==> src/rtl/detect_event_counter.sv <==
// Event counter and valid/ready snapshot port for the serial pattern detector's 2-bit code.
// Build option: DETECT_CNT_SATURATE_EN makes the counters saturate instead of wrapping.
module detect_event_counter #(
    parameter int unsigned CNT_W       = 8,
    parameter int unsigned A_THRESH    = 4,
    parameter int unsigned CLR_ON_SNAP = 1
) (
    input  logic             clk,
    input  logic             rst,
    input  logic             en,
    input  logic [1:0]       y,
    input  logic             clr,
    input  logic             snap_req,
    input  logic             snap_ready,
    output logic             snap_valid,
    output logic [CNT_W-1:0] snap_a,
    output logic [CNT_W-1:0] snap_b,
    output logic [CNT_W-1:0] cnt_a,
    output logic [CNT_W-1:0] cnt_b,
    output logic             ovf,
    output logic             alarm,
    output logic             illegal
);

    localparam logic [0:0] IDLE = 1'b0;
    localparam logic [0:0] HOLD = 1'b1;
    localparam logic [CNT_W-1:0] CNT_MAX = '1;
    localparam logic [CNT_W-1:0] THRESH  = CNT_W'(A_THRESH);

    logic [0:0]       state, state_next;
    logic             capture, restart;
    logic             inc_a, inc_b, bad_code;
    logic [CNT_W-1:0] cnt_a_next, cnt_b_next;
    logic             ovf_next, alarm_next, illegal_next;

    function automatic logic [CNT_W-1:0] bump(input logic [CNT_W-1:0] v);
`ifdef DETECT_CNT_SATURATE_EN
        return (v == CNT_MAX) ? v : v + 1'b1;
`else
        return v + 1'b1;
`endif
    endfunction

    // Snapshot FSM next state; capture happens on the IDLE->HOLD edge
    always_comb begin
        state_next = state;
        capture    = 1'b0;
        case (state)
            IDLE: begin
                if (snap_req) begin
                    capture    = 1'b1;
                    state_next = HOLD;
                end
            end
            HOLD: begin
                if (snap_ready) state_next = IDLE;
            end
            default: state_next = IDLE;
        endcase
    end

    // Live counters and sticky flags; clr beats restart beats increment
    always_comb begin
        inc_a        = en && (y == 2'b01);
        inc_b        = en && (y == 2'b11);
        bad_code     = en && (y == 2'b10);
        restart      = capture && (CLR_ON_SNAP != 0);
        cnt_a_next   = cnt_a;
        cnt_b_next   = cnt_b;
        ovf_next     = ovf;
        illegal_next = illegal || bad_code;
        if (clr) begin
            cnt_a_next   = '0;
            cnt_b_next   = '0;
            ovf_next     = 1'b0;
            illegal_next = 1'b0;
        end else if (restart) begin
            cnt_a_next = CNT_W'(inc_a);
            cnt_b_next = CNT_W'(inc_b);
        end else begin
            if (inc_a) cnt_a_next = bump(cnt_a);
            if (inc_b) cnt_b_next = bump(cnt_b);
            if ((inc_a && cnt_a == CNT_MAX) || (inc_b && cnt_b == CNT_MAX)) ovf_next = 1'b1;
        end
        alarm_next = clr ? 1'b0 : (alarm || (cnt_a_next >= THRESH));
    end

    always_ff @(posedge clk) begin
        if (!rst) begin
            state      <= IDLE;
            snap_valid <= 1'b0;
            snap_a     <= '0;
            snap_b     <= '0;
            cnt_a      <= '0;
            cnt_b      <= '0;
            ovf        <= 1'b0;
            alarm      <= 1'b0;
            illegal    <= 1'b0;
        end else begin
            state      <= state_next;
            snap_valid <= (state_next == HOLD);
            if (capture) begin
                snap_a <= cnt_a;
                snap_b <= cnt_b;
            end
            cnt_a      <= cnt_a_next;
            cnt_b      <= cnt_b_next;
            ovf        <= ovf_next;
            alarm      <= alarm_next;
            illegal    <= illegal_next;
        end
    end

endmodule

==> config.mk <==
export PLATFORM = ihp-sg13g2
export DESIGN_NAME = detect_event_counter
export DESIGN_NICKNAME = d
export VERILOG_FILES = /design/src/rtl/detect_event_counter.sv
export SDC_FILE = /design/constraint.sdc
export NUM_CORES = 1
export LEC_CHECK = 0
export ABC_CLOCK_PERIOD_IN_PS = 1100
export BUFFER_PORTS_ARGS = -buffer_cell sg13g2_buf_2
export CAP_MARGIN = 40
export CORE_UTILIZATION = 25
export DETAILED_ROUTE_END_ITERATION = 8
export PLACE_DENSITY = 0.48
export SYNTH_ARGS = -nofsm -noshare
export SYNTH_HDL_FRONTEND = slang
export SYNTH_SLANG_ARGS = --single-unit
==> constraint.sdc <==
create_clock -name clk -period 1.1 [get_ports clk]
set_input_delay 0.22 -clock clk [delete_from_list [all_inputs] [get_ports clk]]
set_output_delay 0.22 -clock clk [all_outputs]
set_load 0.005 [all_outputs]
==> impl_results.md, run 1 <==
* Max Root-Sink Buffers at 2
* IO Pins at between 40 and 50
* Die Wd at approximately 140 µm
* Nets at between 200 and 300
* Initial Util at 0.261
* Worst Hold End: state$_SDFF_PN0_
* HP Class: input port to register
* Synth area leaders: dfrbpq_1 58%, mux2_1 6.6%, and2_1 5.1%, nor2_1 5.0%, xnor2_1 4.8%
* CP Data Required Time at 1210 ps
* Slew headroom at 0.931
* Tightest Pin Transition at about 170 ps
* Clock buffer count from CTS at 9
* Distinct cell type count after synthesis at 25
* Hold buffer count at CTS at 0
* Gr usage total at 0.0403
* Number of vias per cell at 4.79
* Pwr dens at about 620 nW/µm²
* Launching element type of the critical path: register
* Max-fanout violation count at 0
* Area after DPL at between 3000 and 4000 µm²
* Overflow after GRT at 0
* Residual DRC at 0
* Crit path DAT at 1120 ps
* Fin crit share at 0.923
* Clock root cell: buf_4
* Synthesized instance count at around 160
* Final setup fails at 0
* Initial antenna violation count at 0
* Most frequent cell after synthesis: dfrbpq_1
* Cell area after layout at roughly 4000 µm²
* Final Hold Vio Count at 0
* Post-Syn Area at between 3000 and 4000 µm²
* CORE AREA at 11600 µm²
* Vias in the first global route at 1385
* Row count at 28
* Routed via count at around 1300
* Die ar. at 21000 µm²
* Clock sinks at 36
* Post-synthesis sequential area ratio at 0.584
* H-tree levels at 3
* PortBufs at 43
* Routed Antenna Nets at 0
* Final-layout fill cell count at about 800
* Reg2Reg Depth at 6
* Critical path capture point type: register
* Type of the worst setup path: register to register
* Layout area overhead at 32.7%
* Yosys warns at 1
* N_taps at 0
* RR Startpoint: cnt_a[0]$_SDFF_PN0_
* Post-synth top area share at 0.584
* Share of layout cells above drive strength 1 at 0.227
* Hold Crit Start: snap_ready
* Dpl hpwl at around 4600 µm
* Iter 0 DRT Violations at 66
* Largest area contributor in the netlist: dfrbpq_1
* RSZ-0062 raised after global routing: yes
* Peak supply drop at about 5.3 mV
* Reg2reg end: cnt_a[7]$_SDFF_PN0_
* Antenna cell count at 0
* Total power at ~2.5 mW
* P_leak at roughly 480 nW
* Worst Hold Path Cells at 3
* Placement Setup Slack at -41.9 ps
* Routed len/inst at ~21 µm
* DRT Pass-1 Iters at 4
* Outcome: complete, no violations
* Setup Skew at ~4.5 ps
* Routed WL at roughly 5800 µm
* Clk slew on worst S/H paths at 40 ps
* Crit-path max FO at 4
* FF+latch count, synth at 36
* FMAX at 985 MHz
* GP Congestion at between 0.5 and 0.6
* Post-synth top flop: dfrbpq_1
* Final period demand of the worst path at approximately 1000 ps
* First-pass GRT wire length at roughly 9000 µm
* Max-slew violations at 0
* Max cap viols at 0
* Setup slack after layout at ~85 ps
* Die H at between 100 and 150 µm
* TritonCTS clock tree: built
* Synthesized area per cell at approximately 19 µm²
* R2R setup slack at about 85 ps
* Clock latency on the worst-skew pair at 230 ps
* Post-synth top cells: 36 x dfrbpq_1, 21 x nor2_1, 17 x and2_1
* Largest net degree at the start of global routing at 9
* TNS Setup at 0 ps
## metrics by stage
stage / std cells / hold slack, ps / utilization
after floorplan: 194 / 269 / -
after global placement: 257 / 273 / 0.329
after detailed placement: 257 / 277 / 0.329
after CTS: 270 / 176 / 0.342
after global routing: 273 / 179 / 0.346
final: 273 / 187 / 0.346
## worst max-delay path, cell delays in order (launching register included)
cell      delay, ps
dfrbpq_1        200
nand4_1         180
nor3_2          130
buf_2           130
nand3_1         100
xor2_1          120
nor2_1           50
## sequential cells by signal, indices dropped and copies added, names as in the netlist
name and flops:
cnt_b 8, illegal 1, state 1, cnt_a 8
ovf 1, snap_a 8, alarm 1, snap_b 8
## repair_timing
action                                  CTS  global route
gates resized for setup                   0             6
setup buffers                             0             3
endpoints found under the setup margin    0             7
## logic make-up (layout without fill, tap and decap cells)
logic type	Yosys count	in the layout	synth area share
other cells	1	36	0.00240
mux	11	11	0.0661
simple gates	69	69	0.202
xor+xnor	16	16	0.0769
compound gates	12	12	0.0360
buf+inv	14	93	0.0324
flops	36	36	0.584
## metal layers
| layer | routed length, µm | vias up | track usage |
|---|---|---|---|
| Metal1 | - | 737 | - |
| Metal5 | 0 | - | 0 |
| Metal3 | 2550 | 10 | 0.0623 |
| Metal4 | 67 | 0 | 0 |
| Metal2 | 3150 | 561 | 0.104 |
## how the worst max path moves through the flow
stage / depth (start not counted) / slack [ps] / start / end
finish: 6 / 80 / cnt_a[0]$_SDFF_PN0_ / cnt_a[7]$_SDFF_PN0_
global route: 6 / -7 / cnt_a[0]$_SDFF_PN0_ / cnt_a[7]$_SDFF_PN0_
CTS: 6 / 30 / cnt_a[3]$_SDFF_PN0_ / alarm$_SDFF_PP0_
detailed placement: 7 / -40 / y[1] / cnt_b[6]$_SDFFE_PP0P_
global placement: 7 / -6 / en / cnt_b[7]$_SDFFE_PP0P_
floorplan: 5 / 50 / y[1] / ovf$_SDFFE_PP0P_
## area by class of cell
class / instances / area, µm² / area share
clock buffers: 9 / 131 / 0.0326
inverters: 8 / 43.5 / 0.0109
clock inverters: 4 / 21.8 / 0.00543
tie cells: 36 / 261 / 0.0652
flip-flops and latches: 36 / 1770 / 0.440
repair buffers: 72 / 611 / 0.153
multi-input cells: 108 / 1170 / 0.293
## cell usage in the layout, fill, tap and decap left out, drive strengths merged
cell type | synthesis | layout
buf | 6 | 81
tiehi | 1 | 36
dfrbpq | 36 | 36
nor2 | 21 | 21
and2 | 17 | 17
inv | 8 | 12
nand2 | 12 | 12
mux2 | 11 | 11
xnor2 | 10 | 10
o21ai | 7 | 7
xor2 | 6 | 6
a21oi | 5 | 5
nand3 | 4 | 4
nand2b | 3 | 3
nor3 | 3 | 3
nand4 | 2 | 2
and4 | 2 | 2
nand3b | 1 | 1
or4 | 1 | 1
nor4 | 1 | 1
or3 | 1 | 1
nor2b | 1 | 1
## report_power, final
part           internal [mW]  total, mW  switching, mW
Clock                  0.310      0.621          0.310
Combinational         0.0382     0.0963         0.0581
Sequential              1.77       1.78        0.00210
Total                   2.12       2.49          0.370
Note: power is estimated with default switching activity, not from simulation.
==> run 2: changes to the inputs <==
--- a/config.mk
+++ b/config.mk
@@ -5,12 +5,13 @@
 export SDC_FILE = /design/constraint.sdc
 export NUM_CORES = 1
 export LEC_CHECK = 0
+export ABC_AREA = 1
 export ABC_CLOCK_PERIOD_IN_PS = 1100
-export BUFFER_PORTS_ARGS = -buffer_cell sg13g2_buf_2
 export CAP_MARGIN = 40
 export CORE_UTILIZATION = 25
 export DETAILED_ROUTE_END_ITERATION = 8
-export PLACE_DENSITY = 0.48
+export DONT_BUFFER_PORTS = 1
+export PLACE_DENSITY = 0.43
 export SYNTH_ARGS = -nofsm -noshare
 export SYNTH_HDL_FRONTEND = slang
 export SYNTH_SLANG_ARGS = --single-unit
==> impl_results.md, run 2 <==
* Outcome: complete, but fails checks
* Failing checks: negative setup slack
* Row count at 28
* Initial Util at 0.258
* Placement Setup Slack at -150 ps
* PortBufs at 0
* Hold Crit Start: rst
* Final period demand of the worst path at about 1100 ps
* Metal2 wire length at 3050 µm
* RR Startpoint: cnt_a[0]$_SDFF_PN0_
* H-tree levels at 3
* N_taps at 0
* Nets at around 270
* Post-synth top flop: dfrbpq_1
* Layout Utilization at 0.321
* Worst Hold End: snap_a[1]$_SDFFE_PN0P_
* Initial antenna violation count at 0
* TNS Setup at -32.9 ps
* Post-synth top area share at 0.597
* Most frequent cells in the layout: 36 x tiehi, 35 x dfrbpq_1, 34 x buf_1, 29 x inv_1, 22 x a21oi_1
* Fin crit share at 1.02
* Synth area leaders: dfrbpq_1 60%, a21oi_1 6.8%, nor2_1 5.4%, o21ai_1 5.2%, inv_1 5.0%
* IO Pins at 44
* Dpl hpwl at 4740 µm
* HP Class: input port to register
* Setup slack after layout at -27.2 ps
* Worst Hold Path Cells at 2
* Die ar. at 20600 µm²
* Distinct cell type count after synthesis at 22
* FMAX at between 800 and 900 MHz
* Routed WL at just over 6000 µm
* Yosys warns at 1
* Final setup fails at 2
* Hold buffer count at CTS at 0
* Detail Route Metal3 WL at about 3000 µm
* Synthesized area per cell at 16.2 µm²
* Commonest non-fill, non-tap cell in the layout: tiehi
* CP Data Required Time at 1210 ps
* Routed len/inst at approximately 23 µm
* TritonCTS clock tree: built
* P_leak at around 490 nW
* Clock root cell: buf_4
* Peak supply drop at approximately 3.8 mV
* Clock buffer count from CTS at 9
* Post-synthesis sequential area ratio at 0.597
* Routed via count at roughly 1300
* Reg2Reg Depth at 12
* GP Congestion at a little under 0.5
* Critical path capture point type: register
* Tightest Pin Transition at ~140 ps
* Clock sinks at 36
* R2R setup slack at -30 ps
* Iter 0 DRT Violations at 45
* Overflow after GRT at 0
* Clock latency on the worst-skew pair at between 200 and 250 ps
* CORE AREA at between 10000 and 15000 µm²
* Slew headroom at 0.942
* Die Wd at approximately 140 µm
* Routed Antenna Nets at 0
* Pwr dens at approximately 700 nW/µm²
* Die H at ~140 µm
* Top sig layer: Metal4
* Reg2reg end: alarm$_SDFF_PP0_
* Max-slew violations at 0
* Type of the worst setup path: register to register
* Residual DRC at 0
* Setup Skew at 5.71 ps
* Area of the multi-input gates at 1000 µm²
* Clk slew on worst S/H paths at roughly 40 ps
* Most frequent cell after synthesis: dfrbpq_1
* DRT Pass-1 Iters at 4
* Layout area overhead at 24.1%
* Max cap viols at 0
* RSZ-0062 raised after global routing: yes
* Largest net degree at the start of global routing at 19
* Final hold slack at 81.9 ps
* Vias in the first global route at around 1400
* Synthesized instance count at between 150 and 200
* Gr usage total at 0.0440
* Crit path DAT at approximately 1200 ps
* Share of layout cells above drive strength 1 at 0.131
* Post-synth top cells: 36 x dfrbpq_1, 27 x inv_1, 22 x a21oi_1, 22 x nor2_1, 17 x o21ai_1
* Launching element type of the critical path: register
* FF+latch count, synth at 36
* Post-Syn Area at 2950 µm²
* Total power at about 2.6 mW
* FF/Latch Area at around 1800 µm²
* Number of vias per cell at roughly 4.8
* Final-layout fill cell count at approximately 780
* Antenna cell count at 0
* Max-fanout violation count at 0
* Final Hold Vio Count at 0
* First-pass GRT wire length at approximately 9300 µm
* Largest area contributor in the netlist: dfrbpq_1
* Crit-path max FO at 2
* Max Root-Sink Buffers at 2
* WL Metal4 at 73 µm
[run 2: changes by cell type after synthesis, sizes merged, moves of 5 or more]
cell | previous run | this run
a21oi | 5 | 23
and2 | 17 | 1
inv | 8 | 28
mux2 | 11 | 0
nand2 | 12 | 17
nor3 | 3 | 14
o21ai | 7 | 17
xnor2 | 10 | 1
xor2 | 6 | 0
[run 2: worst max path at each step]
stage	startpoint	endpoint	slack, ps	depth (start not counted)
after floorplan	en	alarm$_SDFF_PP0_	-50	8
after global placement	y[1]	ovf$_SDFFE_PP0P_	-180	10
after detailed placement	y[1]	ovf$_SDFFE_PP0P_	-150	10
after CTS	cnt_a[0]$_SDFF_PN0_	alarm$_SDFF_PP0_	-50	12
after global routing	cnt_a[0]$_SDFF_PN0_	alarm$_SDFF_PP0_	-170	12
final	cnt_a[0]$_SDFF_PN0_	alarm$_SDFF_PP0_	-30	12
[run 2: layout make-up]
class | instances | share of cell area
clock buffer | 9 | 0.0356
inverter | 28 | 0.0431
clock inverter | 4 | 0.00594
sequential | 36 | 0.482
timing repair buffer | 43 | 0.0896
tie | 36 | 0.0713
multi-input combinational | 111 | 0.273
[run 2: critical path, cell delays in order, from the launching register on]
cell	delay (ps)
dfrbpq_2	190
inv_2	30
nor3_2	110
buf_2	100
nand3_1	100
buf_2	110
inv_2	20
nand3_1	60
nand2_1	40
nand3_1	80
nand2_1	60
nor2_2	40
a21oi_2	50
[run 2: cells by family (layout without fill, tap and decap cells)]
kind of cell / count (synthesis) / after routing / share of synthesized area
xor+xnor: 1 / 1 / 0.00491
other cells: 1 / 36 / 0.00246
flops: 36 / 36 / 0.597
simple gates: 70 / 70 / 0.204
buf+inv: 34 / 84 / 0.0670
compound gates: 40 / 40 / 0.125
[run 2: report_power, final]
group / switching, mW / internal (mW)
Sequential: 0.0205 / 1.82
Clock: 0.333 / 0.311
Combinational: 0.0624 / 0.0318
Total: 0.416 / 2.16
[run 2: through the flow]
| stage | cells | area, µm² |
|---|---|---|
| floorplan | 217 | 3210 |
| global placement | 250 | 3450 |
| detailed placement | 250 | 3450 |
| CTS | 265 | 3630 |
| global route | 267 | 3670 |
| finish | 267 | 3670 |
[run 2: timing repair]
item                                    4_1_cts  5_1_grt
endpoints found under the setup margin        4       22
pin swaps                                     4        2
gates resized for setup                       4       10
setup buffers                                 2        2
[run 2: routing by layer]
metal   global-route usage  vias to the layer above
Metal3              0.0745                       11
Metal4                   0                        0
Metal1                   -                      752
Metal5                   0                        -
Metal2               0.105                      529
==> run 3: changes to the inputs <==
--- a/config.mk
+++ b/config.mk
@@ -12,6 +12,7 @@
 export DETAILED_ROUTE_END_ITERATION = 8
 export DONT_BUFFER_PORTS = 1
 export PLACE_DENSITY = 0.43
+export SKIP_CTS_REPAIR_TIMING = 1
 export SYNTH_ARGS = -nofsm -noshare
 export SYNTH_HDL_FRONTEND = slang
 export SYNTH_SLANG_ARGS = --single-unit
==> impl_results.md, run 3 (synthesis gave the netlist of run 2 again) <==
* Max Root-Sink Buffers at 2
* Area after DPL at between 3000 and 4000 µm²
* Launching element type of the critical path: register
* Max-slew violations at 0
* DRT Pass-1 Iters at 4
* Dpl hpwl at 4740 µm
* Antenna cell count at 0
* CP Cell Sequence: inv_2 -> nor3_2 -> buf_2 -> nand3_1 -> buf_2 -> inv_2 -> nand3_1 -> nand2_1 -> nand3_1 -> nand2_1 -> nor2_2 -> a21oi_2
* Cell area after layout at around 3700 µm²
* Number of vias per cell at about 4.8
* CP dominant cell by count: nand3_1
* GP Congestion at 0.480
* Crit path DAT at ~1200 ps
* Die H at approximately 140 µm
* Final period demand of the worst path at 1130 ps
* Crit-path max FO at 2
* CP Buf/Inv Count at 4
* Overflow after GRT at 0
* FMAX at approximately 900 MHz
* Vias in the first global route at roughly 1400
* Share of layout cells above drive strength 1 at 0.128
* Outcome: complete, but fails checks
* Slew headroom at 0.942
* HP Class: input port to register
* Layout area overhead at 23.8%
* Die ar. at around 21000 µm²
* Metal2 wire length at ~3100 µm
* Routed via count at 1282
* Initial Util at 0.258
* Peak supply drop at roughly 3.8 mV
* Max cap viols at 0
* Most frequent cells in the layout: 36 x tiehi, 35 x dfrbpq_1, 34 x buf_1, 29 x inv_1, 22 x a21oi_1
* CORE AREA at around 11000 µm²
* Initial antenna violation count at 0
* IO Pins at 44
* Routed len/inst at around 23 µm
* N_taps at 0
* Final setup fails at 2
* Nets at 272
* Failing checks: negative setup slack
* Iter 0 DRT Violations at 48
* Critical path capture point type: register
* PortBufs at 0
* Final Hold Vio Count at 0
* CP max-delay cell: dfrbpq_2
* Clock root cell: buf_4
* Detail Route Metal3 WL at between 2000 and 3000 µm
* Max-fanout violation count at 0
* Die Wd at approximately 140 µm
* Type of the worst setup path: register to register
* Residual DRC at 0
* Tightest Pin Transition at about 150 ps
* Clk slew on worst S/H paths at ~50 ps
* Clock sinks at 36
* Fin crit share at 1.03
* Gr usage total at 0.0438
* Setup Skew at 5.94 ps
* TritonCTS clock tree: built
* Placement Setup Slack at -150 ps
* Crit-path max cell delay at ~190 ps
* Setup slack after layout at -28.1 ps
* Layout Utilization at 0.320
* Routed WL at approximately 6100 µm
* WL Metal4 at roughly 84 µm
* Row count at 28
* CP Data Required Time at 1210 ps
* P_leak at between 400 and 500 nW
* Pwr dens at between 700 and 800 nW/µm²
* Clock latency on the worst-skew pair at between 200 and 250 ps
* Commonest non-fill, non-tap cell in the layout: tiehi
* Largest net degree at the start of global routing at 19
* Routed Antenna Nets at 0
* H-tree levels at 3
* Delay-heaviest family, CP: simple AND/OR/NAND/NOR gates
* RSZ-0062 raised after global routing: yes
* First-pass GRT wire length at 9250 µm
* Clock buffer count from CTS at 9
* Final-layout fill cell count at 787
run 3: changes by cell type in the layout (fill, tap and decap cells not counted):
cell and change:
buf_2 -1
run 3: power breakdown:
part | switching [mW] | internal, mW
sequential | 0.0202 | 1.82
combinational | 0.0626 | 0.0318
clock | 0.330 | 0.311
run 3: layout make-up:
cell class | instances | area, µm² | share of cell area
timing repair buffer | 42 | 319 | 0.0873
multi-input combinational | 111 | 1000 | 0.273
sequential | 36 | 1770 | 0.483
clock buffer | 9 | 131 | 0.0357
tie | 36 | 261 | 0.0715
clock inverter | 4 | 21.8 | 0.00596
inverter | 28 | 158 | 0.0432
run 3: worst register-to-register path, stage delays in order, from the launching register on:
cell and delay, ps:
dfrbpq_2 190, inv_2 30, nor3_2 110, buf_2 100, nand3_1 100, buf_2 110
inv_2 20, nand3_1 60, nand2_1 40, nand3_1 80, nand2_1 60, nor2_2 40
a21oi_2 50
run 3: per-stage QoR:
step | TNS [ps] | cells | power, mW | hold WS, ps
final | -35.5 | 266 | 2.57 | 83.4
after global routing | -507 | 266 | 2.70 | 59.0
after CTS | -235 | 263 | 2.62 | 67.3
after detailed placement | -474 | 250 | 1.95 | 308
after global placement | -498 | 250 | 1.95 | 305
after floorplan | -95.5 | 217 | 1.92 | 275
run 3: final timing paths:
check / start / slack [ps] / cells after the start / to
max: cnt_a[0]$_SDFF_PN0_ / -30 / 12 / alarm$_SDFF_PP0_
min: rst / 80 / 2 / snap_a[1]$_SDFFE_PN0P_
max reg2reg: cnt_a[0]$_SDFF_PN0_ / -30 / 12 / alarm$_SDFF_PP0_
min reg2reg: cnt_b[1]$_SDFFE_PP0P_ / 300 / 2 / snap_b[1]$_SDFFE_PN0P_
run 3: per-layer routing:
metal	GRT usage	part of all wire
Metal5	0	0
Metal4	0	0.014
Metal2	0.104	0.50
Metal3	0.0745	0.48
